===== src/rtl/fifo_pkg.sv =====
// fifo_pkg -- constants and helpers shared by the FIFO variants.
//
// Contents:
//   DEF_ALMOST_FULL_MARGIN : default distance below Depth at which the
//                            almost-full flag asserts (AlmostFull = Depth - 2)
//   DEF_ALMOST_EMPTY       : default occupancy at or below which the
//                            almost-empty flag asserts
//   fifo_aw()              : address width for a given depth; the occupancy
//                            counter is one bit wider so it can hold Depth
package fifo_pkg;

  localparam int DEF_ALMOST_FULL_MARGIN = 2;
  localparam int DEF_ALMOST_EMPTY       = 2;

  function automatic int fifo_aw(input int depth);
    return $clog2(depth);
  endfunction

endpackage : fifo_pkg


===== src/rtl/fifo_mem.sv =====
// fifo_mem -- Depth x Width storage array for the FIFO family.
//
// Synchronous write and asynchronous (combinational) read. The array has no
// reset, so its contents survive both reset and flush.
//
// Ports:
//   i_clk     : clock, writes occur on its rising edge
//   i_wr_en   : write strobe (already qualified by the controller)
//   i_wr_addr : write address
//   i_wr_data : write data
//   i_rd_addr : read address
//   o_rd_data : entry at i_rd_addr, combinational
module fifo_mem
  import fifo_pkg::*;
#(
  parameter int Depth = 8,
  parameter int Width = 8
) (
  input  logic                       i_clk,
  input  logic                       i_wr_en,
  input  logic [fifo_aw(Depth)-1:0]  i_wr_addr,
  input  logic [Width-1:0]           i_wr_data,
  input  logic [fifo_aw(Depth)-1:0]  i_rd_addr,
  output logic [Width-1:0]           o_rd_data
);

  logic [Width-1:0] mem_q [Depth];

  // Storage write port; deliberately no reset so the array maps onto RAM.
  always_ff @(posedge i_clk) begin
    if (i_wr_en) begin
      mem_q[i_wr_addr] <= i_wr_data;
    end
  end

  assign o_rd_data = mem_q[i_rd_addr];

endmodule : fifo_mem


===== src/rtl/fifo_sync.sv =====
// fifo_sync -- single-clock show-ahead FIFO controller.
//
// Depth must be a power of two and at least 2, so the pointers wrap simply by
// overflowing their natural width. Storage lives in fifo_mem.
//
// Optional build macro FIFO_SYNC_ERR_EN: when defined, o_overflow and
// o_underflow are sticky error flags; when undefined they are tied low and the
// sticky logic is not built.
//
// Ports:
//   i_clk          : clock, rising edge
//   i_rstn         : asynchronous active-low reset
//   i_clr          : synchronous flush, overrides read and write
//   i_wr_en        : write request
//   i_wr_data      : write data
//   i_rd_en        : read request (pop)
//   o_rd_data      : head-of-queue data, valid whenever not empty
//   o_full         : count == Depth
//   o_empty        : count == 0
//   o_almost_full  : count >= AlmostFull
//   o_almost_empty : count <= AlmostEmpty
//   o_count        : occupancy, 0..Depth
//   o_overflow     : sticky, write attempted while full
//   o_underflow    : sticky, read attempted while empty
module fifo_sync
  import fifo_pkg::*;
#(
  parameter int Depth       = 8,
  parameter int Width       = 8,
  parameter int AlmostFull  = Depth - DEF_ALMOST_FULL_MARGIN,
  parameter int AlmostEmpty = DEF_ALMOST_EMPTY
) (
  input  logic                     i_clk,
  input  logic                     i_rstn,
  input  logic                     i_clr,
  input  logic                     i_wr_en,
  input  logic [Width-1:0]         i_wr_data,
  input  logic                     i_rd_en,
  output logic [Width-1:0]         o_rd_data,
  output logic                     o_full,
  output logic                     o_empty,
  output logic                     o_almost_full,
  output logic                     o_almost_empty,
  output logic [fifo_aw(Depth):0]  o_count,
  output logic                     o_overflow,
  output logic                     o_underflow
);

  localparam int AW = fifo_aw(Depth);

  localparam logic [AW-1:0] PTR_ONE   = AW'(1);
  localparam logic [AW:0]   CNT_ONE   = (AW+1)'(1);
  localparam logic [AW:0]   CNT_DEPTH = (AW+1)'(Depth);
  localparam logic [AW:0]   CNT_AF    = (AW+1)'(AlmostFull);
  localparam logic [AW:0]   CNT_AE    = (AW+1)'(AlmostEmpty);

  logic [AW-1:0] wr_ptr_q, wr_ptr_d;
  logic [AW-1:0] rd_ptr_q, rd_ptr_d;
  logic [AW:0]   count_q,  count_d;
  logic          wr_accept;
  logic          rd_accept;

  // Flags are decoded from the registered count only.
  assign o_full         = (count_q == CNT_DEPTH);
  assign o_empty        = (count_q == '0);
  assign o_almost_full  = (count_q >= CNT_AF);
  assign o_almost_empty = (count_q <= CNT_AE);
  assign o_count        = count_q;

  // A flush swallows both requests. Gating the write with i_rstn keeps the
  // array untouched while reset is held.
  assign wr_accept = i_wr_en && !o_full  && !i_clr && i_rstn;
  assign rd_accept = i_rd_en && !o_empty && !i_clr;

  always_comb begin
    wr_ptr_d = wr_ptr_q;
    rd_ptr_d = rd_ptr_q;
    count_d  = count_q;
    if (i_clr) begin
      wr_ptr_d = '0;
      rd_ptr_d = '0;
      count_d  = '0;
    end else begin
      if (wr_accept) wr_ptr_d = wr_ptr_q + PTR_ONE;
      if (rd_accept) rd_ptr_d = rd_ptr_q + PTR_ONE;
      case ({wr_accept, rd_accept})
        2'b10:   count_d = count_q + CNT_ONE;
        2'b01:   count_d = count_q - CNT_ONE;
        default: count_d = count_q;
      endcase
    end
  end

  always_ff @(posedge i_clk or negedge i_rstn) begin
    if (!i_rstn) begin
      wr_ptr_q <= '0;
      rd_ptr_q <= '0;
      count_q  <= '0;
    end else begin
      wr_ptr_q <= wr_ptr_d;
      rd_ptr_q <= rd_ptr_d;
      count_q  <= count_d;
    end
  end

`ifdef FIFO_SYNC_ERR_EN
  logic ovf_q, ovf_d;
  logic unf_q, unf_d;

  // Error flags look at the raw requests against the registered status, so a
  // rejected request is recorded even when the other side was accepted.
  always_comb begin
    ovf_d = ovf_q;
    unf_d = unf_q;
    if (i_clr) begin
      ovf_d = 1'b0;
      unf_d = 1'b0;
    end else begin
      if (i_wr_en && o_full)  ovf_d = 1'b1;
      if (i_rd_en && o_empty) unf_d = 1'b1;
    end
  end

  always_ff @(posedge i_clk or negedge i_rstn) begin
    if (!i_rstn) begin
      ovf_q <= 1'b0;
      unf_q <= 1'b0;
    end else begin
      ovf_q <= ovf_d;
      unf_q <= unf_d;
    end
  end

  assign o_overflow  = ovf_q;
  assign o_underflow = unf_q;
`else
  assign o_overflow  = 1'b0;
  assign o_underflow = 1'b0;
`endif

  fifo_mem #(
    .Depth (Depth),
    .Width (Width)
  ) u_mem (
    .i_clk     (i_clk),
    .i_wr_en   (wr_accept),
    .i_wr_addr (wr_ptr_q),
    .i_wr_data (i_wr_data),
    .i_rd_addr (rd_ptr_q),
    .o_rd_data (o_rd_data)
  );

endmodule : fifo_sync


===== config.mk =====
export PLATFORM = asap7
export DESIGN_NAME = fifo_sync
export DESIGN_NICKNAME = d
export VERILOG_FILES = /design/src/rtl/fifo_pkg.sv /design/src/rtl/fifo_mem.sv /design/src/rtl/fifo_sync.sv
export SDC_FILE = /design/constraint.sdc
export NUM_CORES = 1
export LEC_CHECK = 0
export BUFFER_PORTS_ARGS = -buffer_cell BUFx2_ASAP7_75t_R
export CAP_MARGIN = 40
export CORE_ASPECT_RATIO = 0.8
export CORE_MARGIN = 0.75
export CORE_UTILIZATION = 50
export CORNER = WC
export CTS_BUF_LIST = BUFx4_ASAP7_75t_R
export DETAILED_ROUTE_END_ITERATION = 8
export PLACE_DENSITY_LB_ADDON = 0.25
export SLEW_MARGIN = 10
export SYNTH_ARGS = -nofsm -noshare
export SYNTH_HDL_FRONTEND = slang
export SYNTH_SLANG_ARGS = --single-unit

===== constraint.sdc =====
# times in ps, capacitances in fF
create_clock -name i_clk -period 590 [get_ports i_clk]
set_input_delay 147.5 -clock i_clk [delete_from_list [all_inputs] [get_ports i_clk]]
set_output_delay 147.5 -clock i_clk [all_outputs]
set_load 1 [all_outputs]

==> impl_metrics.prom, run 1 <==
# TYPE chip_impl_metric gauge
chip_impl_info{name="outcome",value="finished, violations left"} 1
chip_impl_info{name="failed_checks",value="negative setup slack"} 1
chip_impl_metric{name="route.detailed.wl_per_inst",unit="µm"} 2.22
chip_impl_metric{name="min_period",unit="ps"} 592
chip_impl_info{name="synth.most_common_cell",value="INVx1_ASAP7_75t_R"} 1
chip_impl_metric{name="setup_tns",unit="ps"} -4.14
chip_impl_info{name="worst_min_path_class",value="in -> async"} 1
chip_impl_metric{name="detailroute.wirelength.m3",unit="µm"} 567
chip_impl_metric{name="drc",unit=""} 0
chip_impl_metric{name="m2Wirelength",unit="µm"} 507
chip_impl_metric{name="clock-skew-final",unit="ps"} 5.82
chip_impl_metric{name="ioPinCount",unit=""} 31
chip_impl_info{name="synth_top_cells_by_count",value="INVx1_ASAP7_75t_R, DFFHQNx1_ASAP7_75t_R, AO21x1_ASAP7_75t_R"} 1
chip_impl_metric{name="syn-instance-count",unit=""} 468
chip_impl_info{name="clock_tree.root_cell",value="BUFx4_ASAP7_75t_R"} 1
chip_impl_metric{name="largest_net_degree_at_the_start_of_global_routing",unit=""} 67
chip_impl_metric{name="power_per_cell_area",unit="mW/mm²"} 5030
chip_impl_info{name="main_area_contributors_after_synthesis",value="DFFHQNx1_ASAP7_75t_R, AO21x1_ASAP7_75t_R, OA21x2_ASAP7_75t_R"} 1
chip_impl_metric{name="slowest_delay",unit="ps"} 92
chip_impl_metric{name="globalRoutem2Util",unit="%"} 28.2
chip_impl_metric{name="io_buffer_count",unit=""} 28
chip_impl_metric{name="drv_cap",unit=""} 0
chip_impl_metric{name="cp_data_required_time",unit="ps"} 443
chip_impl_info{name="synth-main-ff-cell",value="DFFHQNx1_ASAP7_75t_R"} 1
chip_impl_metric{name="cts.sinks",unit=""} 74
chip_impl_metric{name="routabilityCongestion",unit=""} 0.586
chip_impl_metric{name="vias_per_cell",unit=""} 7.76
chip_impl_metric{name="fp.dieW",unit="µm"} 13.4
chip_impl_metric{name="layout-drive-gt1-share",unit="%"} 28.9
chip_impl_metric{name="yosysTopAreaCellShare",unit="%"} 32.7
chip_impl_info{name="worstPathCellList",value="BUFx3, BUFx4f, NAND2x1, OA211x2, OR3x1, OA21x2, BUFx2"} 1
chip_impl_metric{name="clk_latency",unit="ps"} 92
chip_impl_info{name="crit_path_end_kind",value="output port"} 1
chip_impl_metric{name="area_growth",unit="%"} 8.62
chip_impl_metric{name="finalCoreUtilization",unit="%"} 55.2
chip_impl_metric{name="diodes",unit=""} 0
chip_impl_metric{name="grt_usage",unit="%"} 10.7
chip_impl_metric{name="syn-mean-instance-area",unit="µm²"} 0.122
chip_impl_metric{name="finalNetCount",unit=""} 510
chip_impl_metric{name="min_period_over_period",unit="%"} 100
chip_impl_metric{name="netlist-cell-type-count",unit=""} 31
chip_impl_metric{name="grt_first_pass_wirelength",unit="µm"} 1960
chip_impl_metric{name="synth-async-reset-ratio",unit="%"} 13.5
chip_impl_metric{name="seq_area_frac_synth",unit="%"} 39.4
chip_impl_info{name="critical_path.slowest_cell",value="DFFASRHQNx1_ASAP7_75t_R"} 1
chip_impl_metric{name="synthesis.area",unit="µm²"} 57.0
chip_impl_metric{name="numCtsBuffers",unit=""} 9
chip_impl_metric{name="initial_utilization",unit="%"} 50.8
chip_impl_metric{name="hold-worst-slack",unit="ps"} 78.4
chip_impl_metric{name="core_area",unit="µm²"} 112
chip_impl_metric{name="synth.yosys.warnings",unit=""} 1
chip_impl_metric{name="global_route.usage.m3",unit="%"} 19.2
chip_impl_metric{name="dieArea",unit="µm²"} 148
chip_impl_metric{name="drt_iter0_drc",unit=""} 120
chip_impl_metric{name="hpwl",unit="µm"} 811
chip_impl_metric{name="timing.final.max_slew_violations",unit=""} 0
chip_impl_metric{name="irDropWorstVdd",unit="mV"} 1.22
chip_impl_metric{name="max_slew_headroom_at_the_worst_pin",unit="%"} 12.4
chip_impl_info{name="rsz0062_at_grt",value="yes"} 1
chip_impl_metric{name="grt.overflow.total",unit=""} 0
chip_impl_metric{name="num_vias",unit=""} 4429
chip_impl_info{name="cts_tree",value="done"} 1
chip_impl_metric{name="cts-hold-fix-buffers",unit=""} 0
chip_impl_metric{name="timing.final.ws_setup",unit="ps"} -1.98
chip_impl_metric{name="power.leakage",unit="nW"} 771
chip_impl_metric{name="floorplan.die.height",unit="µm"} 11.1
chip_impl_metric{name="cp_data_arrival_time",unit="ps"} 444
chip_impl_metric{name="count_of_h_tree_levels_built_during_cts",unit=""} 3
chip_impl_metric{name="m4_track_utilization_from_global_routing",unit="%"} 2.79
chip_impl_metric{name="hold_violations",unit=""} 0
chip_impl_info{name="crit_path_start_kind",value="flop"} 1
chip_impl_metric{name="fp-row-count",unit=""} 35
chip_impl_info{name="grt-busiest-layer",value="M2"} 1
chip_impl_metric{name="tightestPinTransition",unit="ps"} 280
chip_impl_info{name="synth_top_cell_by_area",value="DFFHQNx1_ASAP7_75t_R"} 1
chip_impl_metric{name="crit_buf_inv",unit=""} 3
chip_impl_metric{name="wl_m4",unit="µm"} 172
chip_impl_metric{name="number_of_global_route_vias_before_repair",unit=""} 3851
chip_impl_metric{name="postSynthRegisterBits",unit=""} 74
chip_impl_metric{name="fill_cells",unit=""} 593
chip_impl_metric{name="drt-total-wl",unit="µm"} 1270
chip_impl_metric{name="clockBufferDepth",unit=""} 2
chip_impl_metric{name="place_ws",unit="ps"} 48.3
chip_impl_info{name="timing.setup.critical_path_class",value="reg -> out"} 1
chip_impl_info{name="top_cell_family_by_delay_on_the_critical_path",value="buffers and inverters"} 1
chip_impl_metric{name="drtPass1Iterations",unit=""} 6
chip_impl_metric{name="clock_transition_at_the_registers_of_the_reported_paths",unit="ps"} 36
chip_impl_metric{name="worst-path-max-fanout",unit=""} 5
chip_impl_metric{name="max_freq",unit="MHz"} 1690
chip_impl_metric{name="final_antenna_net_count",unit=""} 0
chip_impl_metric{name="finalSetupViolCount",unit=""} 3
chip_impl_metric{name="p_total",unit="µW"} 312
worst reg2reg max path, stage by stage (launching register included):
cell                     delay, ps
DFFASRHQNx1_ASAP7_75t_R        128
AND4x1_ASAP7_75t_R              86
OR3x1_ASAP7_75t_R               60
NOR2x1_ASAP7_75t_R              35
FAx1_ASAP7_75t_R                65
AND2x2_ASAP7_75t_R              51
AND5x1_ASAP7_75t_R              61
OR4x1_ASAP7_75t_R               27
state kept, by name (all words and copies together) (netlist names):
signal and count:
o_count 4, rd_ptr_q 3, u_mem.mem_q 64, wr_ptr_q 3
per-layer routing:
metal,share of wire [%],vias to the layer above
M7,0,-
M6,0,0
M5,1.3,0
M4,14,33
M3,45,341
M2,40,2386
M1,-,1669
through the flow:
stage	instance area [µm²]	std cells
finish	61.9	571
global route	61.9	571
CTS	61.8	571
detailed placement	59.5	550
global placement	59.5	550
floorplan	57.4	478
cell type report:
class	count	area, µm²	area share (%)
multi-input cells	280	28.4	45.8
flip-flops and latches	74	22.5	36.3
repair buffers	42	3.78	6.10
inverters	77	3.38	5.46
well taps	70	2.04	3.30
clock buffers	9	0.919	1.48
tie cells	12	0.525	0.848
clock inverters	7	0.452	0.730
logic make-up (layout without fill, tap and decap cells):
| group | Yosys count | in the layout | synth area share (%) |
|---|---|---|---|
| xor+xnor | 3 | 3 | 0.844 |
| simple gates | 148 | 148 | 25.5 |
| fa+ha+maj | 1 | 1 | 0.358 |
| other cells | 2 | 12 | 0.153 |
| buf+inv | 112 | 135 | 10.7 |
| flops | 74 | 74 | 39.4 |
| compound gates | 128 | 128 | 23.0 |
worst paths after layout:
path,startpoint,endpoint,slack (ps),depth (start not counted)
setup / recovery,rd_ptr_q[1],o_rd_data[4],-2,7
hold / removal,i_rstn,o_count[2],78,2
setup reg to reg,o_count[0],o_count[2],52,7
hold reg to reg,u_mem.mem_q[2][0],u_mem.mem_q[2][0],98,2
max in group asynchronous,i_rstn,wr_ptr_q[0],482,2
min in group i_clk,u_mem.mem_q[2][0],u_mem.mem_q[2][0],98,2
repair_timing:
| item | in CTS | in global routing |
|---|---|---|
| setup buffers | 2 | 0 |
| gates cloned | 3 | 0 |
| setup endpoints to repair | 8 | 8 |
| gates resized for setup | 17 | 1 |
where the power goes:
part           leakage (nW)  internal (mW)  switching (mW)  total (mW)
clock                  20.9         0.0244          0.0406      0.0651
combinational           562         0.0558          0.0510       0.107
sequential              189          0.130         0.00918       0.139
total                   771          0.210           0.101       0.312
cells in the final DEF, fill, tap and decap left out, types with 2 or more instances in the layout:
cell type | synthesis | final
INVx1_ASAP7_75t_R | 77 | 76
DFFHQNx1_ASAP7_75t_R | 64 | 64
AO21x1_ASAP7_75t_R | 52 | 52
OA21x2_ASAP7_75t_R | 41 | 41
OR4x1_ASAP7_75t_R | 36 | 36
AND4x1_ASAP7_75t_R | 33 | 33
BUFx2_ASAP7_75t_R | 31 | 31
NAND2x1_ASAP7_75t_R | 29 | 29
OA211x2_ASAP7_75t_R | 26 | 26
OR3x1_ASAP7_75t_R | 14 | 14
NOR2x1_ASAP7_75t_R | 14 | 14
DFFASRHQNx1_ASAP7_75t_R | 10 | 10
TIEHIx1_ASAP7_75t_R | 1 | 10
BUFx4_ASAP7_75t_R | 0 | 9
AND2x2_ASAP7_75t_R | 7 | 7
INVx2_ASAP7_75t_R | 0 | 6
BUFx3_ASAP7_75t_R | 2 | 6
AND3x4_ASAP7_75t_R | 4 | 4
OAI21x1_ASAP7_75t_R | 4 | 4
AND3x1_ASAP7_75t_R | 3 | 3
OR2x2_ASAP7_75t_R | 3 | 3
AND5x1_ASAP7_75t_R | 3 | 3
XNOR2x2_ASAP7_75t_R | 2 | 2
OR5x1_ASAP7_75t_R | 2 | 2
TIELOx1_ASAP7_75t_R | 1 | 2
BUFx12f_ASAP7_75t_R | 0 | 2
No activity file was read; power rests on OpenSTA's default activity.
==> run 2, diff against run 1 <==
- clock period: 590 -> 539 ps (I/O delays scaled with it)
==> run 2 against run 1 <==
Against the previous run: the flow still finishes with violations (negative setup slack); clock skew is 0.22 ps lower; first-iteration DRC count is 4.2% higher; highest routed layer unchanged; largest power group unchanged; via count is 0.38% lower; critical path type unchanged; sequential power is 9% higher; critical path depth stayed put; worst setup slack worse by 28 ps.
==> impl_metrics.prom, run 2 (synthesis gave the netlist of run 1 again) <==
# TYPE chip_impl_metric gauge
chip_impl_metric{name="hpwl",unit="µm"} 829
chip_impl_metric{name="power_per_cell_area",unit="mW/mm²"} 5580
chip_impl_metric{name="detailroute.wirelength.m3",unit="µm"} 571
chip_impl_info{name="registers.top_by_ff_count",value="u_mem.mem_q"} 1
chip_impl_metric{name="min_period_over_period",unit="%"} 105
chip_impl_metric{name="diodes",unit=""} 0
chip_impl_metric{name="vias_per_cell",unit=""} 7.65
chip_impl_metric{name="max_freq",unit="MHz"} 1760
chip_impl_info{name="rsz0062_at_grt",value="yes"} 1
chip_impl_metric{name="initial_utilization",unit="%"} 50.8
chip_impl_metric{name="count_of_h_tree_levels_built_during_cts",unit=""} 3
chip_impl_metric{name="m2Wirelength",unit="µm"} 510
chip_impl_metric{name="routabilityCongestion",unit=""} 0.556
chip_impl_metric{name="finalNetCount",unit=""} 516
chip_impl_metric{name="final_antenna_net_count",unit=""} 0
chip_impl_metric{name="drc",unit=""} 0
chip_impl_info{name="outcome",value="finished, violations left"} 1
chip_impl_metric{name="layout-drive-gt1-share",unit="%"} 30.0
chip_impl_metric{name="dieArea",unit="µm²"} 148
chip_impl_metric{name="place_ws",unit="ps"} 28.7
chip_impl_metric{name="io_buffer_count",unit=""} 28
chip_impl_metric{name="wl_m4",unit="µm"} 143
chip_impl_metric{name="slowest_delay",unit="ps"} 92
chip_impl_metric{name="grt_usage",unit="%"} 10.7
chip_impl_metric{name="clock-skew-final",unit="ps"} 5.60
chip_impl_info{name="worstPathCellList",value="BUFx6f, BUFx6f, NAND2x1, OA211x2, OR3x1, OA21x2, BUFx2"} 1
chip_impl_metric{name="largest_net_degree_at_the_start_of_global_routing",unit=""} 67
chip_impl_metric{name="ioPinCount",unit=""} 31
chip_impl_info{name="failed_checks",value="negative setup slack"} 1
chip_impl_metric{name="drt_iter0_drc",unit=""} 125
chip_impl_metric{name="finalCoreUtilization",unit="%"} 55.8
chip_impl_metric{name="fp-row-count",unit=""} 35
chip_impl_metric{name="fill_cells",unit=""} 618
chip_impl_metric{name="cp_data_required_time",unit="ps"} 404
chip_impl_metric{name="drv_cap",unit=""} 0
chip_impl_metric{name="p_total",unit="µW"} 350
chip_impl_metric{name="area_growth",unit="%"} 9.97
chip_impl_info{name="crit_path_end_kind",value="output port"} 1
chip_impl_metric{name="number_of_global_route_vias_before_repair",unit=""} 3885
chip_impl_metric{name="clock_transition_at_the_registers_of_the_reported_paths",unit="ps"} 34
chip_impl_metric{name="power.leakage",unit="nW"} 788
chip_impl_info{name="r2r_start",value="o_count[0]"} 1
chip_impl_metric{name="fp.dieW",unit="µm"} 13.4
chip_impl_metric{name="setup_tns",unit="ps"} -219
chip_impl_metric{name="grt.overflow.total",unit=""} 0
chip_impl_metric{name="largest_register_ffs",unit=""} 64
chip_impl_metric{name="route.detailed.wl_per_inst",unit="µm"} 2.18
chip_impl_metric{name="max_slew_headroom_at_the_worst_pin",unit="%"} 13.1
chip_impl_metric{name="timing.final.ws_setup",unit="ps"} -29.6
chip_impl_info{name="cts_tree",value="done"} 1
chip_impl_info{name="layout_commonest_cell",value="INVx1_ASAP7_75t_R"} 1
chip_impl_metric{name="drtPass1Iterations",unit=""} 4
chip_impl_metric{name="grt_first_pass_wirelength",unit="µm"} 2000
chip_impl_metric{name="clk_latency",unit="ps"} 92
chip_impl_metric{name="numCtsBuffers",unit=""} 9
chip_impl_metric{name="timing.final.max_slew_violations",unit=""} 0
chip_impl_info{name="critical_path.slowest_cell",value="DFFASRHQNx1_ASAP7_75t_R"} 1
chip_impl_metric{name="hold_violations",unit=""} 0
chip_impl_metric{name="num_vias",unit=""} 4412
chip_impl_metric{name="drt-total-wl",unit="µm"} 1260
chip_impl_metric{name="cp_data_arrival_time",unit="ps"} 434
chip_impl_metric{name="finalSetupViolCount",unit=""} 8
chip_impl_metric{name="floorplan.die.height",unit="µm"} 11.1
chip_impl_metric{name="irDropWorstVdd",unit="mV"} 1.48
chip_impl_info{name="timing.setup.critical_path_class",value="reg -> out"} 1
chip_impl_metric{name="clockBufferDepth",unit=""} 2
chip_impl_metric{name="count_of_cells_along_the_worst_register_to_register_path",unit=""} 7
chip_impl_metric{name="cts.sinks",unit=""} 74
chip_impl_metric{name="regToRegSetupSlack",unit="ps"} 59
chip_impl_info{name="critical-path-top-cell-by-count",value="BUFx6f_ASAP7_75t_R"} 1
chip_impl_info{name="worst_min_path_class",value="in -> async"} 1
chip_impl_info{name="clock_tree.root_cell",value="BUFx4_ASAP7_75t_R"} 1
chip_impl_metric{name="tightestPinTransition",unit="ps"} 278
chip_impl_metric{name="hold-worst-slack",unit="ps"} 69.0
chip_impl_info{name="rr_endpoint",value="o_count[2]"} 1
chip_impl_metric{name="worst-path-max-fanout",unit=""} 9
chip_impl_info{name="most-common-layout-cells",value="INVx1_ASAP7_75t_R, DFFHQNx1_ASAP7_75t_R, AO21x1_ASAP7_75t_R, OA21x2_ASAP7_75t_R, BUFx2_ASAP7_75t_R"} 1
chip_impl_metric{name="core_area",unit="µm²"} 112
chip_impl_info{name="crit_path_start_kind",value="flop"} 1
chip_impl_metric{name="min_period",unit="ps"} 569
## run 2: cell count changes in the layout (fill, tap and decap cells not counted), sizes merged
cell,delta
BUF,+8
INV,-2
## run 2: worst max path at each step
stage	slack, ps	endpoint	startpoint	depth (start not counted)
finish	-30	o_rd_data[2]	rd_ptr_q[1]	7
global route	-46	o_rd_data[2]	rd_ptr_q[1]	7
CTS	-29	o_rd_data[2]	rd_ptr_q[1]	7
detailed placement	29	o_rd_data[0]	rd_ptr_q[1]	6
global placement	31	o_rd_data[0]	rd_ptr_q[1]	6
floorplan	9	o_count[2]	i_clr	8
## run 2: layout make-up
cell class                      instances  area, µm²  area share, %
Clock buffer                           11       1.12           1.79
Clock inverter                          5      0.379          0.605
Inverter                               77       3.38           5.40
Multi-Input combinational cell        280       28.4           45.3
Sequential cell                        74       22.5           35.8
Tap cell                               70       2.04           3.26
Tie cell                               12      0.525          0.837
Timing Repair Buffer                   48       4.36           6.95
## run 2: what timing repair did
action / in CTS / in global routing
setup buffers: 1 / 0
hold buffers: 0 / 0
endpoints found under the setup margin: 8 / 8
pin swaps: 1 / 0
gates resized for setup: 25 / 1
gates cloned: 4 / 0
## run 2: power by group
| group | switching (mW) | internal, mW | total, mW | leakage (nW) |
|---|---|---|---|---|
| clock | 0.0454 | 0.0317 | 0.0771 | 23.8 |
| sequential | 0.00952 | 0.142 | 0.152 | 189 |
| combinational | 0.0564 | 0.0643 | 0.121 | 576 |
| total | 0.111 | 0.238 | 0.350 | 788 |
## run 2: through the flow
stage	instance area, µm²	instances
after global placement	60.0	556
after CTS	62.6	577
after detailed placement	60.0	556
final	62.7	577
after global routing	62.7	577
after floorplan	57.5	478
## run 2: per-layer routing
layer / track usage [%] / share of wire (%)
M2: 26.8 / 40
M3: 19.4 / 45
M4: 3.57 / 11
M5: 2.74 / 2.7
M6: 0.0869 / 0
M7: 0 / 0
## run 2: worst max-delay path: cells and delay by family, from the launching register on
family | cells | cell delay (ps)
compound gates | 2 | 80
buf+inv | 3 | 109
flops | 1 | 92
simple gates | 2 | 60
==> run 3, diff against run 2 <==
--- a/config.mk
+++ b/config.mk
@@ -6,4 +6,5 @@
 export NUM_CORES = 1
 export LEC_CHECK = 0
+export ABC_AREA = 1
 export BUFFER_PORTS_ARGS = -buffer_cell BUFx2_ASAP7_75t_R
 export CAP_MARGIN = 40
@@ -12,5 +13,4 @@
 export CORE_UTILIZATION = 50
 export CORNER = WC
-export CTS_BUF_LIST = BUFx4_ASAP7_75t_R
 export DETAILED_ROUTE_END_ITERATION = 8
 export PLACE_DENSITY_LB_ADDON = 0.25
==> constraint.sdc (replaced) <==
# times in ps, capacitances in fF
create_clock -name i_clk -period 539 [get_ports i_clk]
set_input_delay 161.7 -clock i_clk [delete_from_list [all_inputs] [get_ports i_clk]]
set_output_delay 161.7 -clock i_clk [all_outputs]
set_load 1 [all_outputs]
==> run 3 against run 2 <==
Against the previous run: the run still ends with negative setup slack unresolved; sequential power about the same; clock skew increased by 0.15 ps; sequential cell count unchanged; core utilization increased by 0.80 points; register-to-register slack got worse by 21 ps; cell count decreased by 7.3%; worst setup slack got worse by 17 ps; largest cell class unchanged; synthesized cell count decreased by 11%; critical path depth unchanged; non-clock buffer count increased by 16; sequential share of layout area increased by 0.70 points; synthesized area decreased by 1.6%.
==> impl_metrics.prom, run 3 <==
# TYPE chip_impl_metric gauge
chip_impl_metric{name="clock-skew-final",unit="ps"} 5.75
chip_impl_metric{name="diodes",unit=""} 0
chip_impl_info{name="rsz0062_at_grt",value="yes"} 1
chip_impl_metric{name="timing.final.ws_setup",unit="ps"} -46.6
chip_impl_metric{name="setup_tns",unit="ps"} -348
chip_impl_metric{name="num_vias",unit=""} 3673
chip_impl_info{name="outcome",value="finished, violations left"} 1
chip_impl_metric{name="floorplan.die.height",unit="µm"} 11.0
chip_impl_metric{name="timing.final.max_slew_violations",unit=""} 0
chip_impl_metric{name="finalNetCount",unit=""} 476
chip_impl_metric{name="min_period_over_period",unit="%"} 109
chip_impl_metric{name="netlist-cell-type-count",unit=""} 30
chip_impl_metric{name="ioPinCount",unit=""} 31
chip_impl_metric{name="cts.sinks",unit=""} 74
chip_impl_metric{name="initial_utilization",unit="%"} 51.7
chip_impl_metric{name="p_total",unit="µW"} 304
chip_impl_info{name="clock_tree.root_cell",value="BUFx4_ASAP7_75t_R"} 1
chip_impl_metric{name="drt-total-wl",unit="µm"} 969
chip_impl_metric{name="min_delay_path_depth",unit=""} 1
chip_impl_info{name="synth_top_cells_by_count",value="NAND2x1_ASAP7_75t_R, OAI21x1_ASAP7_75t_R, DFFHQNx1_ASAP7_75t_R"} 1
chip_impl_info{name="synth.most_common_cell",value="NAND2x1_ASAP7_75t_R"} 1
chip_impl_metric{name="io_buffer_count",unit=""} 28
chip_impl_metric{name="power_per_cell_area",unit="mW/mm²"} 4940
chip_impl_info{name="failed_checks",value="negative setup slack"} 1
chip_impl_info{name="crit_path_end_kind",value="output port"} 1
chip_impl_info{name="registers.top_by_ff_count",value="u_mem.mem_q"} 1
chip_impl_metric{name="final_antenna_net_count",unit=""} 0
chip_impl_metric{name="drc",unit=""} 0
chip_impl_metric{name="numCtsBuffers",unit=""} 9
chip_impl_metric{name="final_design_area_no_fill",unit="µm²"} 61.5
chip_impl_info{name="crit_path_start_kind",value="flop"} 1
chip_impl_metric{name="power.leakage",unit="nW"} 756
chip_impl_metric{name="syn-mean-instance-area",unit="µm²"} 0.135
chip_impl_metric{name="vias_per_cell",unit=""} 6.87
chip_impl_info{name="worst_min_path_class",value="reg -> reg"} 1
chip_impl_metric{name="max_slew_headroom_at_the_worst_pin",unit="%"} 54.1
chip_impl_metric{name="worst-path-max-fanout",unit=""} 15
chip_impl_info{name="synth-main-ff-cell",value="DFFHQNx1_ASAP7_75t_R"} 1
chip_impl_metric{name="postSynthRegisterBits",unit=""} 74
chip_impl_metric{name="seq_area_frac_synth",unit="%"} 40.0
chip_impl_metric{name="grt_usage",unit="%"} 8.53
chip_impl_info{name="most-common-layout-cells",value="NAND2x1_ASAP7_75t_R, OAI21x1_ASAP7_75t_R, DFFHQNx1_ASAP7_75t_R, AO21x1_ASAP7_75t_R, BUFx2_ASAP7_75t_R"} 1
chip_impl_metric{name="largest_register_ffs",unit=""} 64
chip_impl_metric{name="synth-async-reset-ratio",unit="%"} 13.5
chip_impl_metric{name="drv_cap",unit=""} 0
chip_impl_metric{name="finalSetupViolCount",unit=""} 8
chip_impl_metric{name="number_of_global_route_vias_before_repair",unit=""} 3435
chip_impl_metric{name="tightestPinTransition",unit="ps"} 147
chip_impl_metric{name="hold_violations",unit=""} 0
chip_impl_metric{name="irDropWorstVdd",unit="mV"} 1.46
chip_impl_metric{name="cp_data_arrival_time",unit="ps"} 424
chip_impl_metric{name="dieArea",unit="µm²"} 146
chip_impl_metric{name="routabilityCongestion",unit=""} 0.545
chip_impl_metric{name="min_period",unit="ps"} 586
chip_impl_info{name="main_area_contributors_after_synthesis",value="DFFHQNx1_ASAP7_75t_R, OAI21x1_ASAP7_75t_R, NAND2x1_ASAP7_75t_R"} 1
chip_impl_metric{name="fp-row-count",unit=""} 34
chip_impl_metric{name="grt_first_pass_wirelength",unit="µm"} 1590
chip_impl_metric{name="largest_net_degree_at_the_start_of_global_routing",unit=""} 18
chip_impl_metric{name="clk_latency",unit="ps"} 91
chip_impl_metric{name="placed_area",unit="µm²"} 58.6
chip_impl_metric{name="syn-instance-count",unit=""} 415
chip_impl_metric{name="cp_data_required_time",unit="ps"} 377
chip_impl_metric{name="grt.overflow.total",unit=""} 0
chip_impl_info{name="synth_top_cell_by_area",value="DFFHQNx1_ASAP7_75t_R"} 1
chip_impl_metric{name="cts-hold-fix-buffers",unit=""} 0
chip_impl_metric{name="yosysTopAreaCellShare",unit="%"} 33.3
chip_impl_metric{name="hpwl",unit="µm"} 676
chip_impl_info{name="timing.setup.critical_path_class",value="reg -> out"} 1
chip_impl_metric{name="max_freq",unit="MHz"} 1710
chip_impl_metric{name="clockBufferDepth",unit=""} 2
chip_impl_metric{name="route.detailed.wl_per_inst",unit="µm"} 1.81
chip_impl_metric{name="layout-drive-gt1-share",unit="%"} 21.4
chip_impl_metric{name="drtPass1Iterations",unit=""} 2
chip_impl_metric{name="synth.yosys.warnings",unit=""} 1
chip_impl_metric{name="synthesis.area",unit="µm²"} 56.1
chip_impl_metric{name="count_of_h_tree_levels_built_during_cts",unit=""} 3
chip_impl_metric{name="count_of_cells_along_the_worst_register_to_register_path",unit=""} 11
chip_impl_metric{name="fp.dieW",unit="µm"} 13.3
chip_impl_info{name="layout_commonest_cell",value="NAND2x1_ASAP7_75t_R"} 1
chip_impl_info{name="cts_tree",value="done"} 1
chip_impl_metric{name="drt_iter0_drc",unit=""} 100
chip_impl_metric{name="area_growth",unit="%"} 9.64
chip_impl_metric{name="clock_transition_at_the_registers_of_the_reported_paths",unit="ps"} 34
chip_impl_metric{name="core_area",unit="µm²"} 109
-- run 3: changes by cell type after synthesis, sizes merged, moves of 11 or more --
| cell | delta |
|---|---|
| OAI21 | +73 |
| INV | -59 |
| NAND2 | +58 |
| OA21 | -40 |
| OR4 | -36 |
| AND4 | -33 |
| OA211 | -26 |
| AOI21 | +18 |
| OR3 | -13 |
| AO21 | +11 |
-- run 3: report_power, final --
group / internal [mW] / total (mW) / leakage [nW] / switching (mW)
Sequential: 0.144 / 0.155 / 228 / 0.0105
Clock: 0.0440 / 0.0862 / 29.6 / 0.0421
Combinational: 0.0327 / 0.0629 / 498 / 0.0297
Total: 0.221 / 0.304 / 756 / 0.0823
-- run 3: worst paths after layout --
path                                   start           endpoint  slack [ps]
max                              rd_ptr_q[1]       o_rd_data[5]         -47
min                        u_mem.mem_q[7][3]  u_mem.mem_q[7][3]          76
max reg2reg                       o_count[2]         o_count[2]          38
min reg2reg                u_mem.mem_q[7][3]  u_mem.mem_q[7][3]          76
max in group asynchronous             i_rstn        rd_ptr_q[1]         415
min in group asynchronous             i_rstn         o_count[1]          94
-- run 3: logic make-up (layout without fill, tap and decap cells) --
| family | Yosys count | count (layout) | share of synthesized area [%] |
|---|---|---|---|
| AO/OA/AOI/OAI | 160 | 160 | 30.0 |
| XOR/XNOR | 2 | 2 | 0.572 |
| adder cells (fa/ha/maj) | 1 | 1 | 0.364 |
| buffers and inverters | 56 | 98 | 8.86 |
| flip-flops | 74 | 74 | 40.0 |
| other | 2 | 12 | 0.156 |
| AND/OR/NAND/NOR | 120 | 120 | 20.0 |
-- run 3: final cells by class --
class / instances / area (µm²)
fill: 587 / 47.1
multi-input combinational: 283 / 28.6
sequential: 74 / 22.5
timing repair buffer: 64 / 5.21
tap: 68 / 1.98
clock buffer: 15 / 1.69
inverter: 18 / 0.933
tie: 12 / 0.525
clock inverter: 1 / 0.0729
-- run 3: per-stage QoR --
stage                     hold slack, ps  utilization [%]  setup WS [ps]  std cells
after floorplan                     72.8                -           4.88        425
after global placement              75.0             53.9           19.2        507
after detailed placement            76.0             53.9           12.1        507
after global routing                78.2             56.6          -65.1        535
after CTS                           76.2             56.2          -48.8        529
final                               75.8             56.6          -46.6        535
-- run 3: worst max-delay path, stage by stage, from the launching register on --
cell and delay, ps:
DFFASRHQNx1_ASAP7_75t_R 110, INVx2_ASAP7_75t_R 27, BUFx6f_ASAP7_75t_R 39, AO21x1_ASAP7_75t_R 35, AO21x1_ASAP7_75t_R 36, AO21x1_ASAP7_75t_R 36
NAND2x1_ASAP7_75t_R 19, BUFx3_ASAP7_75t_R 29
-- run 3: repair_timing --
item,CTS,global route
resized for setup,9,7
endpoints found under the setup margin,8,10
pin swaps,2,3
setup buffers,6,6
-- run 3: routing by layer --
| metal | GRT usage [%] | vias up | routed length (µm) |
|---|---|---|---|
| M6 | 0 | 0 | 0 |
| M4 | 2.80 | 30 | 77 |
| M3 | 16.5 | 143 | 468 |
| M5 | 2.05 | 0 | 21 |
| M7 | 0 | - | 0 |
| M2 | 20.3 | 2054 | 402 |
| M1 | - | 1446 | - |
